### config.mk
export PLATFORM = asap7
export DESIGN_NAME = spi_mem_loader
export DESIGN_NICKNAME = d
export VERILOG_FILES = /design/src/rtl/spi_mem_loader.sv
export SDC_FILE = /design/constraint.sdc
export NUM_CORES = 1
export LEC_CHECK = 0
export BUFFER_PORTS_ARGS = -buffer_cell BUFx4_ASAP7_75t_R
export CORE_ASPECT_RATIO = 0.8
export CORE_MARGIN = 2
export CORE_UTILIZATION = 62
export CORNER = TC
export DETAILED_ROUTE_END_ITERATION = 7
export PLACE_DENSITY = 0.92
export SETUP_SLACK_MARGIN = 20.0
export SLEW_MARGIN = 15
export SYNTH_ARGS = -nofsm -noshare
export SYNTH_HDL_FRONTEND = slang
export SYNTH_SLANG_ARGS = --single-unit
export TNS_END_PERCENT = 100
### constraint.sdc
# times in ps, capacitances in fF
create_clock -name clk -period 400 [get_ports clk]
set_input_delay 60 -clock clk [delete_from_list [all_inputs] [get_ports clk]]
set_output_delay 60 -clock clk [all_outputs]
set_load 2 [all_outputs]
### src/rtl/spi_mem_loader.sv
// Serial loader / readback port between the external master and the processor memories.
// Frames are sampled on the system clock: cmd bit, address MSB first, then write data.
module spi_mem_loader #(
    parameter int DATA_W = 8,
    parameter int ADDR_W = 4,
    parameter int NUM_CH = 2
) (
    input  logic                     clk,
    input  logic                     rst,
    input  logic [NUM_CH-1:0]        cs_n,
    input  logic                     mosi,
    output logic                     miso,
    input  logic                     lock,
    input  logic                     err_clr,
    output logic [ADDR_W-1:0]        mem_addr,
    output logic [DATA_W-1:0]        mem_wdata,
    output logic [NUM_CH-1:0]        mem_we,
    output logic [NUM_CH-1:0]        mem_re,
    input  logic [NUM_CH*DATA_W-1:0] mem_rdata,
    output logic                     busy,
    output logic                     frame_err
);

    localparam int FRAME_W = 1 + ADDR_W + DATA_W;
    localparam int CNT_W   = $clog2(FRAME_W + 2);
    localparam int AW1     = ADDR_W - 1;

    typedef enum logic [2:0] {
        ST_IDLE,
        ST_HDR,
        ST_WDATA,
        ST_RWAIT,
        ST_ROUT,
        ST_IGNORE
    } state_t;

    state_t            state_q;
    logic [NUM_CH-1:0] sel_q;
    logic              cmd_q;
    logic [CNT_W-1:0]  bit_cnt_q;
    logic [AW1-1:0]    addr_sh_q;
    logic [DATA_W-1:0] wd_sh_q;
    logic [DATA_W-1:0] tx_q;
    logic              miso_q;
    logic [ADDR_W-1:0] mem_addr_q;
    logic [DATA_W-1:0] mem_wdata_q;
    logic [NUM_CH-1:0] mem_we_q;
    logic [NUM_CH-1:0] mem_re_q;
    logic              frame_err_q;

    logic [NUM_CH-1:0] sel;
    logic              all_high;
    logic              one_low;
    logic              sel_changed;
    logic [CNT_W-1:0]  bit_cnt_d;
    logic [DATA_W-1:0] rdata_sel;

    assign sel         = ~cs_n;
    assign all_high    = &cs_n;
    assign one_low     = (sel != '0) && ((sel & (sel - NUM_CH'(1))) == '0);
    assign sel_changed = (sel != sel_q);
    // Saturate one past a full frame so an overlong write can never alias to a valid length.
    assign bit_cnt_d   = (bit_cnt_q == CNT_W'(FRAME_W + 1)) ? bit_cnt_q : bit_cnt_q + CNT_W'(1);

    always_comb begin
        rdata_sel = '0;
        for (int k = 0; k < NUM_CH; k++) begin
            if (sel_q[k]) rdata_sel = mem_rdata[k*DATA_W +: DATA_W];
        end
    end

    always_ff @(posedge clk or posedge rst) begin
        if (rst) begin
            state_q     <= ST_IDLE;
            sel_q       <= '0;
            cmd_q       <= 1'b0;
            bit_cnt_q   <= '0;
            addr_sh_q   <= '0;
            wd_sh_q     <= '0;
            tx_q        <= '0;
            miso_q      <= 1'b0;
            mem_addr_q  <= '0;
            mem_wdata_q <= '0;
            mem_we_q    <= '0;
            mem_re_q    <= '0;
            frame_err_q <= 1'b0;
        end else begin
            mem_we_q <= '0;
            mem_re_q <= '0;
            // NOTE: a later non-blocking assignment in this block overrides this clear,
            // which is how an error set beats a coincident err_clr.
            if (err_clr) frame_err_q <= 1'b0;

            unique case (state_q)
                ST_IDLE: begin
                    miso_q <= 1'b0;
                    if (!all_high) begin
                        if (one_low && !lock) begin
                            state_q   <= ST_HDR;
                            sel_q     <= sel;
                            cmd_q     <= mosi;
                            bit_cnt_q <= CNT_W'(1);
                        end else begin
                            state_q     <= ST_IGNORE;
                            frame_err_q <= 1'b1;
                        end
                    end
                end
                ST_HDR: begin
                    if (all_high) begin
                        state_q     <= ST_IDLE;
                        frame_err_q <= 1'b1;
                    end else if (sel_changed) begin
                        state_q     <= ST_IGNORE;
                        frame_err_q <= 1'b1;
                    end else begin
                        addr_sh_q <= AW1'({addr_sh_q, mosi});
                        bit_cnt_q <= bit_cnt_d;
                        if (bit_cnt_q == CNT_W'(ADDR_W)) begin
                            mem_addr_q <= {addr_sh_q, mosi};
                            if (cmd_q) begin
                                state_q <= ST_WDATA;
                            end else begin
                                state_q  <= ST_RWAIT;
                                mem_re_q <= sel_q;
                            end
                        end
                    end
                end
                ST_WDATA: begin
                    if (all_high) begin
                        state_q <= ST_IDLE;
                        if (bit_cnt_q == CNT_W'(FRAME_W)) begin
                            mem_we_q    <= sel_q;
                            mem_wdata_q <= wd_sh_q;
                        end else begin
                            frame_err_q <= 1'b1;
                        end
                    end else if (sel_changed) begin
                        state_q     <= ST_IGNORE;
                        frame_err_q <= 1'b1;
                    end else begin
                        wd_sh_q   <= {wd_sh_q[DATA_W-2:0], mosi};
                        bit_cnt_q <= bit_cnt_d;
                    end
                end
                ST_RWAIT: begin
                    if (all_high) begin
                        state_q <= ST_IDLE;
                    end else if (sel_changed) begin
                        state_q     <= ST_IGNORE;
                        frame_err_q <= 1'b1;
                    end else begin
                        state_q <= ST_ROUT;
                        miso_q  <= rdata_sel[DATA_W-1];
                        tx_q    <= rdata_sel << 1;
                    end
                end
                ST_ROUT: begin
                    if (all_high) begin
                        state_q <= ST_IDLE;
                        miso_q  <= 1'b0;
                    end else if (sel_changed) begin
                        state_q     <= ST_IGNORE;
                        miso_q      <= 1'b0;
                        frame_err_q <= 1'b1;
                    end else begin
                        // Zeros shift in behind the data, so miso idles low once the word is out.
                        miso_q <= tx_q[DATA_W-1];
                        tx_q   <= tx_q << 1;
                    end
                end
                ST_IGNORE: begin
                    if (all_high) state_q <= ST_IDLE;
                end
                default: state_q <= ST_IDLE;
            endcase
        end
    end

    assign miso      = miso_q;
    assign mem_addr  = mem_addr_q;
    assign mem_wdata = mem_wdata_q;
    assign mem_we    = mem_we_q;
    assign mem_re    = mem_re_q;
    assign frame_err = frame_err_q;
    assign busy      = (state_q != ST_IDLE);

endmodule

# Yosys cells after proc, flatten, opt, wreduce, memory -nomap -nowiden
# Cells that the tools add are included.
# word_totals
register_bits	47
wordCells	110
in_bits	23
output_inout_bits	19
# classes
n_reduce_logical	23
n_mux	47
bitwise	4
addsub	2
eq_ne	21
# ops
cell	n
$mux 8	6
$mux 3	9
$mux 4	5
$ne 2x2->1 const B	10
$mux 2	8
$pmux 8 s2	1
$pmux 3 s5	1
$mux 1	14
$reduce_and 3->1	4
$reduce_and 4->1	3
$eq 4x4->1 const B	2
$pmux 4 s2	1
$eq 3x2->1 const B	2
$eq 3x3->1 const B	2
$reduce_and 6->1	1
$reduce_bool 2->1	3
$reduce_bool 3->1	2
$reduce_or 2->1	3
$reduce_and 5->1	1
$add 4x1->4 const B	1
$eq 4x3->1 const B	1
$ne 4x4->1 const B	1
$pmux 1 s4	1
$eq 3x1->1 const B	1
other kinds (12)	14

# Longest topological paths before layout
# depth
depth_word	9
ltp_mapped	8
depth_no_buf	5

# Worst setup path after synthesis
# OpenSTA, ideal clock, no wires.
# synth_path
kind	register to register
startpoint	reg state_q[0]
endpoint	reg tx_q[3]
setup_time_ps	24.0
arrival_time_ps	254.2
path_slack_ps	121.8
path_buffers	2
required_time_ps	376.0
synth_period_minus_slack_ps	278.2
path_stages_with_launch	8
cell_sequence	DFFASRHQNx1 > BUFx2 > NOR2x1 > NAND2x1 > AO22x1 > BUFx3 > AOI21x1 > AOI21x1
# synth_between
elab_chain_len	3
elab_cells_between_ends	9
classes_between	eq/ne: 6; mux: 1; reduce/logical: 2
# synth_lines
item	line_no	rtl
start: declaration	37	state_t state_q;
start signal: assignment	74	state_q <= ST_IDLE;
start signal: assignment	99	state_q <= ST_HDR;
start signal: assignment	104	state_q <= ST_IGNORE;
$eq 3x2->1 / $eq 3x3->1 (equally long branches)	94	unique case (state_q)
$ne 2x2->1 (no line) / $reduce_bool 2->1 (equally long branches)	n/a	
$reduce_and 5->1 (no line)	n/a	
end signal: assignment	156	tx_q <= rdata_sel << 1;
end signal: assignment	170	tx_q <= tx_q << 1;
end: declaration	43	logic [DATA_W-1:0] tx_q;
# Parallel ways exist; a longest one is shown, timed or not.
# A chain may end at the register's enable or synchronous reset.

# Worst setup path after layout
# layout_path
startpoint	reg state_q[0]
endpoint	out busy
# layout_between
elab_chain_len	1
# layout_lines
item	line_no	rtl
$reduce_bool 3->1	187	assign busy = (state_q != ST_IDLE);
end: declaration	20	output logic busy,
# No other way between the ends.

==> out/metrics.yaml <==
fin_skew_ps: 5.59
cpMaxStageDelayCell: "DFFASRHQNx1"
layout-drive-gt1-share: 0.296
numClockSinks: 46
p_leak_uw: 0.0334
htree_levels: 2
cts_resized: 0
ant_nets: 0
cp.arrival_ps: 295
setup_viol: 0
synth_cell_types: 35
hold_path_class: "primary input to register"
worstPathRequired_ps: 340
relSlewSlack: 0.372
min_period_over_period: 0.888
avgRoutedWirePerCell_um: 1.89
finalPower_uw: 497
tightest_slew_ps: 201
place_ws_ps: 76.3
cp_max_fo: 14
core-area_um2: 58.7
worstPathCellList: "NAND3x1 > BUFx4"
fin_crit_ps: 355
tritoncts: "done"
numCtsBuffers: 5
yosys_warnings: 1
yosys.area.top_type: "DFFASRHQNx1"
synth_area_um2: 38.4
clkLatencyLatePin_ps: 55
end_kind: "output port"
dr.first_iter.drc_count: 110
rsz0062_at_grt: "no"
crit_path_start_kind: "register"
worstSetupPathType: "register to output port"
grt_pass1_wl_mm: 1.24
drtPass1Iterations: 4
grt_max_degree: 47
clock_power_share: 0.119
netSwitchingFraction: 0.427
fmax_mhz: 2810
syn_area_per_cell_um2: 0.142
final_cell_mix: "DFFASRHQNx1 (46), TIEHIx1 (46), BUFx4 (41), INVx1 (33), NAND2x1 (30)"
placed_area_um2: 45.0
internal_power_uw: 285
layout_setup_ws_ps: 44.6
die-width_um: 12.8
clk_pin_slew_worst_paths_ps: 42
hold_buffers: 0
synth.top_cell.area_share: 0.454
p_seq_frac: 0.387
ir_worst_vdd_uv: 3450
status: "completed"
cpPeakStageDelay_ps: 113
final.setup.tns_ps: 0
yosysSeqAreaShare: 0.454
stdcell_area_um2: 45.5
ys_seq_elements: 46
drc_errors: 0
ioPinCount: 42
slew_violations: 0
final_hold_viol_count: 0
num_vias: 2778
routabilityCongestion: 0.563
postSynthCellCount: 270
die_h_um: 11.0
final_nets: 374
synthTopCellsByArea: "DFFASRHQNx1 (45%), AOI21x1 (7.6%), NAND2x1 (6.8%)"
start_util: 0.654
cts_max_path_buffers: 2
holdWs_ps: 25.1
core.rowCount: 25
wl_um: 756
grt_use_total: 0.0665
dieArea_um2: 141
n_antenna_cell: 0
grt_remaining_overflow: 0
grt_pass1_vias: 2470
power.switching_uw: 212
dp_hpwl_um: 580
cts_setup_buffers: 0
max-cap-violations: 0
viasPerCell: 6.93
root_buffer: "BUFx2"
power_density_nw_per_um2: 10900
syn_to_final_growth_pct: 18.6
power_frac_comb: 0.494
portBuffers: 41
fill_cells: 297
-- kinds of logic (layout without fill, tap and decap cells) --
group                    Yosys count  count (layout)  share of synthesized area
adder cells (fa/ha/maj)            1               1                    0.00342
AO/OA/AOI/OAI                     76              76                      0.235
AND/OR/NAND/NOR                   94              94                      0.225
flip-flops                        46              46                      0.454
other                              1              46                    0.00114
XOR/XNOR                           2               2                    0.00836
buffers and inverters             50              86                     0.0725
-- power by group through the flow --
stage / sequential, uW / clock (uW) / combinational, uW
2_1_floorplan: 187 / 0 / 220
3_3_place_gp: 196 / 0 / 240
3_5_place_dp: 197 / 0 / 244
4_1_cts: 192 / 59.5 / 245
5_1_grt: 195 / 63.7 / 257
6_report: 192 / 59.1 / 246
-- metrics by stage --
| step | util | std cells |
|---|---|---|
| 2_1_floorplan | - | 315 |
| 3_3_place_gp | 0.767 | 394 |
| 3_5_place_dp | 0.767 | 394 |
| 4_1_cts | 0.776 | 401 |
| 5_1_grt | 0.776 | 401 |
| 6_report | 0.776 | 401 |
-- flip-flops by register name, indices dropped and copies added, names as in the netlist --
name       cells
state_q        3
mem_addr       4
miso           1
sel_q          2
cmd_q          1
mem_wdata      8
bit_cnt_q      4
wd_sh_q        8
addr_sh_q      3
mem_re         2
frame_err      1
tx_q           7
mem_we         2
-- metal layers --
metal  wire length, um  global-route usage
M2                 275               0.161
M3                 364               0.128
M4                  98              0.0181
M5                  18              0.0164
M6                   0                   0
M7                   0                   0
-- cells in the mapped netlist --
library cell	n
OR3x1	7
AO22x1	3
OR2x2	2
AND4x1	6
OA211x2	4
AOI21x1	25
OA21x2	16
AO32x1	4
OR4x2	1
AND3x1	5
INVx1	34
NOR3x1	1
DFFASRHQNx1	46
NOR2x1	11
AOI211x1	2
AND5x1	1
MAJx2	1
OR4x1	5
NAND3x1	1
BUFx2	8
NAND2x1	30
AO221x1	11
TIEHIx1	1
OAI21x1	1
INVx2	1
XNOR2x2	1
BUFx6f	1
AOI22x1	1
AND2x2	23
XOR2x2	1
NAND2x2	1
INVx3	1
BUFx3	5
AO21x1	8
AO211x2	1
-- critical path: cells and delay by family (launching register included) --
kind | cells | cell delay (ps)
buffers and inverters | 1 | 47
flip-flops | 1 | 113
AND/OR/NAND/NOR | 1 | 77
-- final timing paths --
| path | startpoint | cells past startpoint | slack [ps] | to |
|---|---|---|---|---|
| max | state_q[0] | 2 | 45 | busy |
| min | err_clr | 3 | 25 | frame_err |
| max reg2reg | state_q[1] | 4 | 68 | mem_wdata[0] |
| min reg2reg | wd_sh_q[6] | 1 | 56 | wd_sh_q[7] |
| max in group asynchronous | rst | 2 | 303 | state_q[0] |
| min in group asynchronous | rst | 2 | 53 | mem_wdata[6] |
-- final cells by class --
cell class / count / area, um^2 / area share
clock buffers: 6 / 0.437 / 0.00960
inverters: 36 / 1.63 / 0.0359
repair buffers: 43 / 4.36 / 0.0957
tie cells: 46 / 2.01 / 0.0442
well taps: 50 / 1.46 / 0.0320
flip-flops and latches: 46 / 17.4 / 0.383
multi-input cells: 173 / 18.1 / 0.398
clock inverters: 1 / 0.0875 / 0.00192
Power figures use the tool's default switching activity.
